## src/rtl/vx_tcu_drl_mul_pipe.sv

```systemverilog
// TCU DRL shared multiplier stage: per-slot FP16/BF16/I8/U8 partial products,
// C-term packing, FP exception flags and a tag sideband, carried through an
// elastic valid/ready pipe of LATENCY register stages with a global stall.
module vx_tcu_drl_mul_pipe #(
    parameter int unsigned N       = 2,
    parameter int unsigned LATENCY = 2,
    parameter int unsigned TAG_W   = 8,
    localparam int unsigned TCK    = 2 * N
) (
    input  logic                    clk,
    input  logic                    reset,
    input  logic                    valid_in,
    output logic                    ready_in,
    input  logic [3:0]              fmt_s,
    input  logic [TCK-1:0]          vld_mask,
    input  logic [N*32-1:0]         a_row,
    input  logic [N*32-1:0]         b_col,
    input  logic [31:0]             c_val,
    input  logic [TAG_W-1:0]        tag_in,
    output logic                    valid_out,
    input  logic                    ready_out,
    output logic [(TCK+1)*25-1:0]   y,
    output logic                    exc_nan,
    output logic                    exc_inf,
    output logic [TAG_W-1:0]        tag_out
);

    localparam int unsigned YW = (TCK + 1) * 25;
    localparam int unsigned PW = TAG_W + 2 + YW;

    // Format IDs shared with the TCU package
    localparam logic [3:0] FMT_FP16 = 4'd1;
    localparam logic [3:0] FMT_BF16 = 4'd2;
    localparam logic [3:0] FMT_I8   = 4'd9;
    localparam logic [3:0] FMT_U8   = 4'd10;

    // Returns {zero, inf, nan, mantissa[10:0]}; BF16 mantissa sits in bits [7:0]
    function automatic logic [13:0] classify(input logic [15:0] h, input logic bf);
        logic       sub;
        logic       exp_ones;
        logic [9:0] frac;
        logic       zero;
        logic       inf;
        logic       nan;
        logic [10:0] mant;
        if (bf) begin
            sub      = (h[14:7] == 8'd0);
            exp_ones = &h[14:7];
            frac     = {3'b000, h[6:0]};
        end else begin
            sub      = (h[14:10] == 5'd0);
            exp_ones = &h[14:10];
            frac     = h[9:0];
        end
        zero = sub && (frac == 10'd0);
        inf  = exp_ones && (frac == 10'd0);
        nan  = exp_ones && (frac != 10'd0);
        if (zero)
            mant = 11'd0;
        else if (bf)
            mant = {3'b000, !sub, h[6:0]};
        else
            mant = {!sub, h[9:0]};
        return {zero, inf, nan, mant};
    endfunction

    // Returns {nan_flag, inf_flag, y_slot[24:0]} for one 16-bit half pair
    function automatic logic [26:0] slot_calc(input logic [3:0] fmt, input logic [15:0] ha,
                                              input logic [15:0] hb, input logic act);
        logic        is_bf;
        logic        is_fp;
        logic [13:0] ca;
        logic [13:0] cb;
        logic [21:0] prod;
        logic        sgn;
        logic [16:0] sa0, sa1, sb0, sb1;
        logic [16:0] s_sum;
        logic [16:0] u_sum;
        logic [24:0] ys;
        logic        nan;
        logic        inf;
        is_bf = (fmt == FMT_BF16);
        is_fp = (fmt == FMT_FP16) || is_bf;
        ca    = classify(ha, is_bf);
        cb    = classify(hb, is_bf);
        prod  = 22'(ca[10:0]) * 22'(cb[10:0]);
        sgn   = ha[15] ^ hb[15];
        sa0   = {{9{ha[7]}}, ha[7:0]};
        sa1   = {{9{ha[15]}}, ha[15:8]};
        sb0   = {{9{hb[7]}}, hb[7:0]};
        sb1   = {{9{hb[15]}}, hb[15:8]};
        s_sum = sa0 * sb0 + sa1 * sb1;
        u_sum = 17'(ha[7:0]) * 17'(hb[7:0]) + 17'(ha[15:8]) * 17'(hb[15:8]);
        ys    = 25'd0;
        nan   = 1'b0;
        inf   = 1'b0;
        if (act) begin
            case (fmt)
                FMT_FP16: ys = {sgn, prod, 2'b00};
                FMT_BF16: ys = {sgn, prod[15:0], 8'h00};
                FMT_I8:   ys = {{8{s_sum[16]}}, s_sum};
                FMT_U8:   ys = {8'h00, u_sum};
                default:  ys = 25'd0;
            endcase
            if (is_fp) begin
                nan = ca[11] | cb[11] | (ca[12] & cb[13]) | (ca[13] & cb[12]);
                inf = ca[12] | cb[12];
            end
        end
        return {nan, inf, ys};
    endfunction

    logic               en;
    logic [YW-1:0]      comb_y;
    logic               comb_nan;
    logic               comb_inf;
    logic [26:0]        slot_r;
    logic [PW-1:0]      data_d;
    logic [LATENCY-1:0] vld_q;
    logic [PW-1:0]      data_q [LATENCY];
    logic               unused_c_bits;

    // Whole pipe advances together; a held output freezes every stage
    assign en       = !vld_q[LATENCY-1] || ready_out;
    assign ready_in = en;

    // Slot products, flag reduction and C-term packing for the incoming beat
    always_comb begin
        comb_y   = '0;
        comb_nan = 1'b0;
        comb_inf = 1'b0;
        slot_r   = '0;
        for (int i = 0; i < int'(TCK); i++) begin
            slot_r = slot_calc(fmt_s, a_row[(i/2)*32 + (i%2)*16 +: 16],
                               b_col[(i/2)*32 + (i%2)*16 +: 16], vld_mask[i]);
            comb_y[i*25 +: 25] = slot_r[24:0];
            comb_nan = comb_nan | slot_r[26];
            comb_inf = comb_inf | slot_r[25];
        end
        comb_y[TCK*25 +: 25] = fmt_s[3] ? c_val[24:0] : {c_val[31], 1'b1, c_val[22:0]};
    end

    assign data_d        = {tag_in, comb_nan, comb_inf, comb_y};
    assign unused_c_bits = ^c_val[30:25];

    // Stage registers: reset flushes every beat, en gates all movement
    always_ff @(posedge clk) begin
        if (reset) begin
            vld_q <= '0;
            for (int s = 0; s < int'(LATENCY); s++)
                data_q[s] <= '0;
        end else if (en) begin
            vld_q[0]  <= valid_in;
            data_q[0] <= data_d;
            for (int s = 1; s < int'(LATENCY); s++) begin
                vld_q[s]  <= vld_q[s-1];
                data_q[s] <= data_q[s-1];
            end
        end
    end

    assign valid_out = vld_q[LATENCY-1];
    assign {tag_out, exc_nan, exc_inf, y} = data_q[LATENCY-1];

endmodule

```

## config.mk

```make
export PLATFORM = ihp-sg13g2
export DESIGN_NAME = vx_tcu_drl_mul_pipe
export DESIGN_NICKNAME = d
export VERILOG_FILES = /design/src/rtl/vx_tcu_drl_mul_pipe.sv
export SDC_FILE = /design/constraint.sdc
export NUM_CORES = 2
export LEC_CHECK = 0
export BUFFER_PORTS_ARGS = -buffer_cell sg13g2_buf_2
export CAP_MARGIN = 15
export CELL_PAD_IN_SITES_DETAIL_PLACEMENT = 1
export CELL_PAD_IN_SITES_GLOBAL_PLACEMENT = 1
export CORE_MARGIN = 24
export CORE_UTILIZATION = 45
export CTS_CLUSTER_DIAMETER = 50
export DETAILED_ROUTE_END_ITERATION = 6
export PLACE_DENSITY_LB_ADDON = 0.1
export SYNTH_ARGS = -nofsm -noshare
export SYNTH_HDL_FRONTEND = slang
export SYNTH_SLANG_ARGS = --single-unit
```

## constraint.sdc

```tcl
create_clock -name clk -period 3.15 [get_ports clk]
set_input_delay 0 -clock clk [delete_from_list [all_inputs] [get_ports clk]]
set_output_delay 0 -clock clk [all_outputs]
set_load 0.005 [all_outputs]
```

## ihp-sg13g2_excerpts/config.mk

```make
# From ihp-sg13g2/config.mk (excerpt)
# A value set with ?= is a default, which the design's own settings replace.
export DONT_USE_CELLS += \
sg13g2_lgcp_1 \
sg13g2_sighold \
sg13g2_slgcp_1 \
sg13g2_dfrbp_2
export CORE_MARGIN ?= 17.5
export PLACE_DENSITY ?= 0.65
export MIN_ROUTING_LAYER    ?= Metal2
export MAX_ROUTING_LAYER    ?= Metal5
```

## ihp-sg13g2_excerpts/tech.lef

```lef
# From ihp-sg13g2/lef/sg13g2_tech.lef (excerpt)
LAYER Metal1
  TYPE ROUTING ;
  DIRECTION HORIZONTAL ;
  PITCH 0.42 ;
  WIDTH 0.16 ;
END Metal1
LAYER Metal2
  TYPE ROUTING ;
  DIRECTION VERTICAL ;
  PITCH 0.48 ;
  WIDTH 0.20 ;
END Metal2
LAYER Metal3
  TYPE ROUTING ;
  DIRECTION HORIZONTAL ;
  PITCH 0.42 ;
  WIDTH 0.20 ;
END Metal3
LAYER Metal4
  TYPE ROUTING ;
  DIRECTION VERTICAL ;
  PITCH 0.48 ;
  WIDTH 0.20 ;
END Metal4
LAYER Metal5
  TYPE ROUTING ;
  DIRECTION HORIZONTAL ;
  PITCH 0.42 ;
  WIDTH 0.20 ;
END Metal5
# From ihp-sg13g2/lef/sg13g2_stdcell.lef (excerpt)
SITE CoreSite
  CLASS CORE ;
  SIZE 0.48 BY 3.78 ;
END CoreSite
```

## ihp-sg13g2_excerpts/setRC.tcl

```tcl
# From ihp-sg13g2/setRC.tcl (excerpt)
# Resistance in kohm and capacitance in pF, per um of wire. Final timing uses extracted values instead.
set_layer_rc -layer Metal2 -resistance 2.53519E-03 -capacitance 1.69121E-04
set_layer_rc -layer Metal3 -resistance 1.54329E-03 -capacitance 1.82832E-04
set_layer_rc -layer Metal4 -resistance 6.31424E-04 -capacitance 1.66454E-04
set_layer_rc -layer Metal5 -resistance 6.84051E-04 -capacitance 8.57431E-05
set_wire_rc -signal -resistance 2.07259E-03 -capacitance 1.73072E-04
set_wire_rc -clock -resistance 2.48603E-03 -capacitance 1.44812E-04
```

## ihp-sg13g2_excerpts/cells.lib

```liberty
/* Excerpt of the cell library that the flow read, with its values unchanged. Cells: for some kinds
   of gate, the type with the most total area after synthesis. Some cells of the worst setup path
   after layout are included. Some of that path's arcs have their delay table, with only the index
   points near the path's slews and loads. Where several tables fit an arc's edges, the slowest sets
   its delay; tables that set no delay on this path are left out. Everything else is left out. */
/* ihp-sg13g2/lib/sg13g2_stdcell_typ_1p20V_25C.lib */
library (sg13g2_stdcell_typ_1p20V_25C) {
  delay_model : table_lookup;
  capacitive_load_unit (1,pf);
  leakage_power_unit : "1pW";
  time_unit : "1ns";
  voltage_unit : "1V";
  input_threshold_pct_fall : 50;
  input_threshold_pct_rise : 50;
  nom_temperature : 25;
  nom_voltage : 1.2;
  output_threshold_pct_fall : 50;
  output_threshold_pct_rise : 50;
  slew_lower_threshold_pct_fall : 20;
  slew_lower_threshold_pct_rise : 20;
  slew_upper_threshold_pct_fall : 80;
  slew_upper_threshold_pct_rise : 80;
  operating_conditions (sg13g2_stdcell_typ_1p20V_25C) {
    process : 1;
    temperature : 25;
    voltage : 1.2;
  }
  lu_table_template (TIMING_DELAY_7x7ds1) {
    variable_1 : input_net_transition;
    variable_2 : total_output_net_capacitance;
  }
  cell (sg13g2_a21o_1) {
    area : 12.7008;
    pin (X) {
      direction : "output";
      function : "((A1*A2)+B1)";
      timing () {
        related_pin : "A2";
        timing_sense : positive_unate;
        timing_type : combinational;
        when : "!B1";
        cell_fall (TIMING_DELAY_7x7ds1) {
          index_1 ("0.0186, 0.0966, 0.174");
          index_2 ("0.001, 0.0234, 0.039");
          values ( \
            "0.100553, 0.165033, 0.201213", \
            "0.131804, 0.196942, 0.23306", \
            "0.153553, 0.220067, 0.256482" \
          );
        }
      }
    }
    pin (A1) {
      direction : "input";
      capacitance : 0.00271758;
    }
    pin (A2) {
      direction : "input";
      capacitance : 0.00280734;
    }
    pin (B1) {
      direction : "input";
      capacitance : 0.00263163;
    }
  }
  cell (sg13g2_and2_2) {
    area : 10.8864;
    pin (X) {
      direction : "output";
      function : "(A*B)";
      timing () {
        related_pin : "B";
        timing_sense : positive_unate;
        timing_type : combinational;
        cell_fall (TIMING_DELAY_7x7ds1) {
          index_1 ("0.0186, 0.0966");
          index_2 ("0.001, 0.0468, 0.078");
          values ( \
            "0.074497, 0.139171, 0.174708", \
            "0.114146, 0.179688, 0.215261" \
          );
        }
      }
    }
    pin (A) {
      direction : "input";
      capacitance : 0.00253864;
    }
    pin (B) {
      direction : "input";
      capacitance : 0.00255322;
    }
  }
  cell (sg13g2_buf_2) {
    area : 9.072;
    pin (X) {
      direction : "output";
      function : "A";
      timing () {
        related_pin : "A";
        timing_sense : positive_unate;
        timing_type : combinational;
        cell_fall (TIMING_DELAY_7x7ds1) {
          index_1 ("0.0966, 0.174, 0.3294");
          index_2 ("0.001, 0.0468, 0.078");
          values ( \
            "0.0973287, 0.160149, 0.195372", \
            "0.121182, 0.185907, 0.221283", \
            "0.154834, 0.224317, 0.259635" \
          );
        }
      }
    }
    pin (A) {
      direction : "input";
      capacitance : 0.00261926;
    }
  }
  cell (sg13g2_dfrbpq_1) {
    area : 48.9888;
    cell_leakage_power : 510.516;
    pin (Q) {
      direction : "output";
      function : "IQ";
    }
    pin (CLK) {
      direction : "input";
      capacitance : 0.00276968;
    }
    pin (D) {
      direction : "input";
      capacitance : 0.00141962;
    }
    pin (RESET_B) {
      direction : "input";
      capacitance : 0.00508666;
    }
    ff (IQ,IQN) {
      clear : "RESET_B'";
      clocked_on : "CLK";
      next_state : "D";
    }
  }
  cell (sg13g2_nand2_1) {
    area : 7.2576;
    cell_leakage_power : 81.2456;
    pin (Y) {
      direction : "output";
      function : "!(A*B)";
    }
    pin (A) {
      direction : "input";
      capacitance : 0.00288593;
    }
    pin (B) {
      direction : "input";
      capacitance : 0.00297812;
    }
  }
  cell (sg13g2_o21ai_1) {
    area : 9.072;
    pin (Y) {
      direction : "output";
      function : "!((A1+A2)*B1)";
      timing () {
        related_pin : "A2";
        timing_sense : negative_unate;
        timing_type : combinational;
        cell_rise (TIMING_DELAY_7x7ds1) {
          index_1 ("0.0186, 0.0966, 0.174");
          index_2 ("0.001, 0.0234");
          values ( \
            "0.0584838, 0.216364", \
            "0.0878974, 0.251992", \
            "0.108542, 0.286795" \
          );
        }
      }
    }
    pin (A1) {
      direction : "input";
      capacitance : 0.00337155;
    }
    pin (A2) {
      direction : "input";
      capacitance : 0.0033406;
    }
    pin (B1) {
      direction : "input";
      capacitance : 0.00320963;
    }
  }
  cell (sg13g2_or2_1) {
    area : 9.072;
    pin (X) {
      direction : "output";
      function : "(A+B)";
      timing () {
        related_pin : "B";
        timing_sense : positive_unate;
        timing_type : combinational;
        cell_fall (TIMING_DELAY_7x7ds1) {
          index_1 ("0.0186, 0.0966, 0.174");
          index_2 ("0.001, 0.0234");
          values ( \
            "0.0860163, 0.150795", \
            "0.117977, 0.183621", \
            "0.140645, 0.207804" \
          );
        }
      }
    }
    pin (A) {
      direction : "input";
      capacitance : 0.00246875;
    }
    pin (B) {
      direction : "input";
      capacitance : 0.00229712;
    }
  }
  cell (sg13g2_xnor2_1) {
    area : 14.5152;
    cell_leakage_power : 194.767;
    pin (Y) {
      direction : "output";
      function : "!(A^B)";
      timing () {
        related_pin : "A";
        timing_sense : positive_unate;
        timing_type : combinational;
        when : "B";
        cell_rise (TIMING_DELAY_7x7ds1) {
          index_1 ("0.0186, 0.0966, 0.174, 0.3294");
          index_2 ("0.001, 0.0234");
          values ( \
            "0.0729248, 0.140903", \
            "0.10391, 0.172873", \
            "0.125105, 0.195179", \
            "0.155739, 0.228027" \
          );
        }
      }
      timing () {
        related_pin : "A";
        timing_sense : non_unate;
        timing_type : combinational;
        cell_rise (TIMING_DELAY_7x7ds1) {
          index_1 ("0.0186, 0.0966, 0.174");
          index_2 ("0.001, 0.0234");
          values ( \
            "0.0543961, 0.186415", \
            "0.0819378, 0.218583", \
            "0.0990472, 0.246367" \
          );
        }
      }
    }
    pin (A) {
      direction : "input";
      capacitance : 0.00562179;
    }
    pin (B) {
      direction : "input";
      capacitance : 0.00508831;
    }
  }
}
```

Cells and area after synthesis, for the excerpt's cell types
Instances and area: xnor2_1 (count 1560, total area 22643.7 µm²); nand2_1 (count 2211, total area 16046.6 µm²); dfrbpq_1 (count 272, total area 13325.0 µm²); o21ai_1 (count 1355, total area 12292.6 µm²); a21o_1 (count 299, total area 3797.5 µm²); buf_2 (count 276, total area 2503.9 µm²); or2_1 (count 224, total area 2032.1 µm²); other types (32) (count 6969, total area 66665.3 µm²); all cells (count 13166, total area 139306.6 µm²).

Worst setup path after layout, arc by arc
With extracted wires. A load is pins plus wire; the timer also models wire resistance, so a delay can differ from the table's value at that load.

Path kind: input to register. Input arrival: 0.0000 ns.

Arc by arc: buf_4 (timing arc A->X, transitions rise->rise, input wire delay 0.0000 ns, input transition 0.0001 ns, fanout 4, load capacitance 0.0375 pF, cell delay 0.0901 ns); and2_2 (timing arc B->X, transitions rise->rise, input wire delay 0.0011 ns, input transition 0.0517 ns, fanout 2, load capacitance 0.0193 pF, cell delay 0.1318 ns); xnor2_1 (timing arc A->Y, transitions rise->rise, input wire delay 0.0002 ns, input transition 0.0556 ns, fanout 2, load capacitance 0.0140 pF, cell delay 0.1451 ns); xnor2_1 (timing arc A->Y, transitions rise->rise, input wire delay 0.0002 ns, input transition 0.1422 ns, fanout 2, load capacitance 0.0155 pF, cell delay 0.1843 ns); xnor2_1 (timing arc A->Y, transitions rise->rise, input wire delay 0.0003 ns, input transition 0.1590 ns, fanout 1, load capacitance 0.0070 pF, cell delay 0.1396 ns); buf_2 (timing arc A->X, transitions rise->rise, input wire delay 0.0001 ns, input transition 0.1049 ns, fanout 2, load capacitance 0.0254 pF, cell delay 0.1336 ns); xnor2_1 (timing arc A->Y, transitions rise->rise, input wire delay 0.0013 ns, input transition 0.0631 ns, fanout 1, load capacitance 0.0111 pF, cell delay 0.1308 ns); xnor2_1 (timing arc B->Y, transitions rise->rise, input wire delay 0.0002 ns, input transition 0.1285 ns, fanout 2, load capacitance 0.0183 pF, cell delay 0.1964 ns); buf_1 (timing arc A->X, transitions rise->rise, input wire delay 0.0004 ns, input transition 0.1840 ns, fanout 1, load capacitance 0.0079 pF, cell delay 0.1264 ns); xnor2_1 (timing arc A->Y, transitions rise->fall, input wire delay 0.0001 ns, input transition 0.0460 ns, fanout 3, load capacitance 0.0226 pF, cell delay 0.1528 ns); buf_2 (timing arc A->X, transitions fall->fall, input wire delay 0.0003 ns, input transition 0.1463 ns, fanout 2, load capacitance 0.0128 pF, cell delay 0.1290 ns); and2_2 (timing arc B->X, transitions fall->fall, input wire delay 0.0002 ns, input transition 0.0358 ns, fanout 3, load capacitance 0.0152 pF, cell delay 0.1032 ns); [... 5 more ...]; a221oi_1 (timing arc A1->Y, transitions rise->fall, input wire delay 0.0012 ns, input transition 0.3165 ns, fanout 1, load capacitance 0.0192 pF, cell delay 0.2618 ns); buf_2 (timing arc A->X, transitions fall->fall, input wire delay 0.0006 ns, input transition 0.2001 ns, fanout 3, load capacitance 0.0195 pF, cell delay 0.1531 ns); o21ai_1 (timing arc A1->Y, transitions fall->rise, input wire delay 0.0002 ns, input transition 0.0469 ns, fanout 1, load capacitance 0.0153 pF, cell delay 0.1779 ns); a21oi_2 (timing arc A2->Y, transitions rise->fall, input wire delay 0.0003 ns, input transition 0.1802 ns, fanout 3, load capacitance 0.0199 pF, cell delay 0.1377 ns); o21ai_1 (timing arc A1->Y, transitions fall->rise, input wire delay 0.0005 ns, input transition 0.0943 ns, fanout 1, load capacitance 0.0056 pF, cell delay 0.1277 ns); a21oi_1 (timing arc A2->Y, transitions rise->fall, input wire delay 0.0000 ns, input transition 0.0953 ns, fanout 1, load capacitance 0.0043 pF, cell delay 0.0871 ns); or2_1 (timing arc B->X, transitions fall->fall, input wire delay 0.0000 ns, input transition 0.0518 ns, fanout 2, load capacitance 0.0135 pF, cell delay 0.1358 ns); a21o_1 (timing arc A2->X, transitions fall->fall, input wire delay 0.0001 ns, input transition 0.0578 ns, fanout 1, load capacitance 0.0077 pF, cell delay 0.1356 ns); a21oi_2 (timing arc A1->Y, transitions fall->rise, input wire delay 0.0001 ns, input transition 0.0402 ns, fanout 1, load capacitance 0.0076 pF, cell delay 0.0692 ns); xor2_1 (timing arc B->X, transitions rise->rise, input wire delay 0.0001 ns, input transition 0.0651 ns, fanout 1, load capacitance 0.0060 pF, cell delay 0.1227 ns); a221oi_1 (timing arc B2->Y, transitions rise->fall, input wire delay 0.0001 ns, input transition 0.0766 ns, fanout 1, load capacitance 0.0042 pF, cell delay 0.0867 ns); o21ai_1 (timing arc A2->Y, transitions fall->rise, input wire delay 0.0000 ns, input transition 0.0947 ns, fanout 1, load capacitance 0.0023 pF, cell delay 0.0966 ns).

Arrival: 4.3069 ns. Data required time: 3.3235 ns. Path slack: -0.9834 ns.

==> reports/metrics.cfg <==
[grt]
grt_overflow=0
grt_max_degree=9
grt_pass1_vias=105000
antenna_found_initial=3
grt_use_total_pct=17.2
grt_pass1_wl_um=761000

[worst_setup_path]
critical_path_buf_inv_count=5
r2r_cells=7
crit_cells=29
crit_top_cell=xnor2_1
startpoint_type=input port
crit_type=input port to flop
required_ns=3.32
critPathSlowestCell=o21ai_1
crit_arrival_ns=4.31
cp_top_family=compound AO/OA/AOI/OAI gates
cpPeakStageDelay_ns=0.31
critical_path_peak_fanout=4
endpoint_kind=flop

[place]
gp_congestion=0.552
hpwl_um=404000
place_ws_ns=-0.812
io_buffers=310

[floorplan]
fp.dieArea_um2=365000
num_io_pins=317
taps=0
dieWidth_um=604
rows=146
fp.coreArea_um2=307000
initial_core_util_pct=45.4
die_h_um=604

[clock_tree]
cts_tree=built
cts_buffer_depth=3
clkSinkCount=272
cts_root_buffer=buf_16
h-tree-depth=3
cts_buffers=57
clk_latency_ns=0.33
clk_pin_slew_ns=0.02

[yosys]
ys_warn_count=1
synth_area_leaders=xnor2_1 (16%), nand2_1 (12%), dfrbpq_1 (9.6%)
synth_top_area_cell=xnor2_1
yosysMostFrequentCell=nand2_1
yosysSeqAreaShare_pct=9.57
synth_top_cell_area_share_pct=16.3
ys.flop_type=dfrbpq_1
synth.distinct_cells=39
netlist_area_um2=139000
postSynthCellCount=13200
ys_top_cells_by_count=nand2_1 (2211), xnor2_1 (1560), o21ai_1 (1355)
synth.avg_cell_area_um2=10.6
synth_seq_cells=272

[sta]
maxSlewHeadroom_pct=52.1
hold_violations=0
fin_crit_sh_pct=131
hold_ws_ns=0.136
worstMarginPinSlew_ns=1.20
rsz0062_at_grt=yes
drv_fanout=0
fin_ws_ns=-0.983
slew_violations=0
max_freq_mhz=242
finalCriticalPeriod_ns=4.13
setup_tns_ns=-35.97
setup_viol=71
finalClockSkew_ns=0.0263

[power_and_ir_drop]
p_per_area_nw_per_um2=380
p_leak_nw=6410
vdd_drop_max_mv=30.0

[flow_run]
drv_cap=0

[run_status]
violations=setup timing
status=finished, violations left

[worst_hold_path]
whs_path_depth=3
min-delay-path-class=input port to flop

[route]
avgRoutedWirePerCell_um=29.9
drcViolationCount=0
wirelength_um=538000
vias=113000
via_per_inst=6.27
drt_iter0_markers=9856
drt_pass1_iterations=7
ant_nets=0

[finish]
nNetsFinal=18200
syn_to_final_growth_pct=31.9
layout-drive-gt1-share_pct=9.75

cell type report:
type	count	area, µm²
tie	272	1970
multi-input combinational	10800	111000
timing repair buffer	6255	52400
inverter	355	1970
antenna	2	10.9
clock buffer	76	3290
sequential	272	13300
fill	25400	123000
clock inverter	14	98.0
power by group:
part / internal (mW) / switching, mW
Sequential: 4.84 / 0.0595
Combinational: 26.2 / 33.8
Clock: 3.36 / 1.55
worst paths after layout:
| check | start | endpoint | slack (ns) |
|---|---|---|---|
| max | a_row[2] | data_q[0][15]$_SDFFCE_PN0P_ | -0.98 |
| min | vld_mask[3] | data_q[0][79]$_SDFFCE_PN0P_ | 0.14 |
| max reg2reg | vld_q[1]$_SDFFE_PP0P_ | data_q[0][82]$_SDFFCE_PN0P_ | 0.25 |
| min reg2reg | data_q[0][61]$_SDFFCE_PN0P_ | data_q[0][61]$_SDFFCE_PN0P_ | 0.28 |
sequential cells by signal, summed over array words and instances, names as in the netlist:
register  count
data_q      270
vld_q         2
what timing repair did:
action                                  4_1_cts  5_1_grt
gates resized for setup                     579      338
endpoints found under the setup margin       57       69
setup buffers                               614      367
endpoints found under the hold margin        44        0
hold buffers                                 39        0
pin swaps                                   568      585
worst min-delay path, stage by stage:
cell,delay [ns]
buf_2,0.09
nand2_1,0.19
o21ai_1,0.10
layer usage:
metal	vias up	routed length [µm]	GRT usage, %
Metal4	96	62500	2.01
Metal5	-	668	0
Metal1	52500	-	-
Metal2	53300	271000	44.9
Metal3	7167	204000	24.0
cell usage in the layout, fill, tap and decap left out, drive strengths merged:
cell type / instances
buf: 6292
nand2: 2220
xnor2: 1560
o21ai: 1355
nor2: 1123
a21oi: 1113
xor2: 690
inv: 369
and2: 323
nand2b: 311
a21o: 299
nand3: 276
a22oi: 272
dfrbpq: 272
tiehi: 272
or2: 224
nor2b: 212
nor3: 183
a221oi: 165
nand4: 122
mux2: 94
and3: 65
or3: 57
nor4: 50
nand3b: 40
dlygate4sd3: 39
and4: 23
or4: 14
antennanp: 2
cells by family after synthesis:
kind of cell              count (synthesis)  share of synthesized area (%)
buffers and inverters                  2102                           12.4
AOI/OAI and AO/OA                      3204                           22.7
xor gates and xnor gates               2250                           23.4
and+or+nand+nor                        5243                           30.7
muxes                                    94                           1.22
DFF                                     272                           9.57
other                                     1                        0.00521
metrics by stage:
| step | cell area [µm²] | std cells | power [mW] | util [%] |
|---|---|---|---|---|
| global route | 184000 | 18000 | 74.4 | 59.8 |
| floorplan | 142000 | 13400 | 36.5 | - |
| global placement | 168000 | 17100 | 52.8 | 54.9 |
| CTS | 180000 | 17800 | 63.8 | 58.7 |
| detailed placement | 168000 | 17100 | 55.5 | 54.9 |
| finish | 184000 | 18000 | 69.8 | 59.8 |
(Power assumes the default switching activity.)
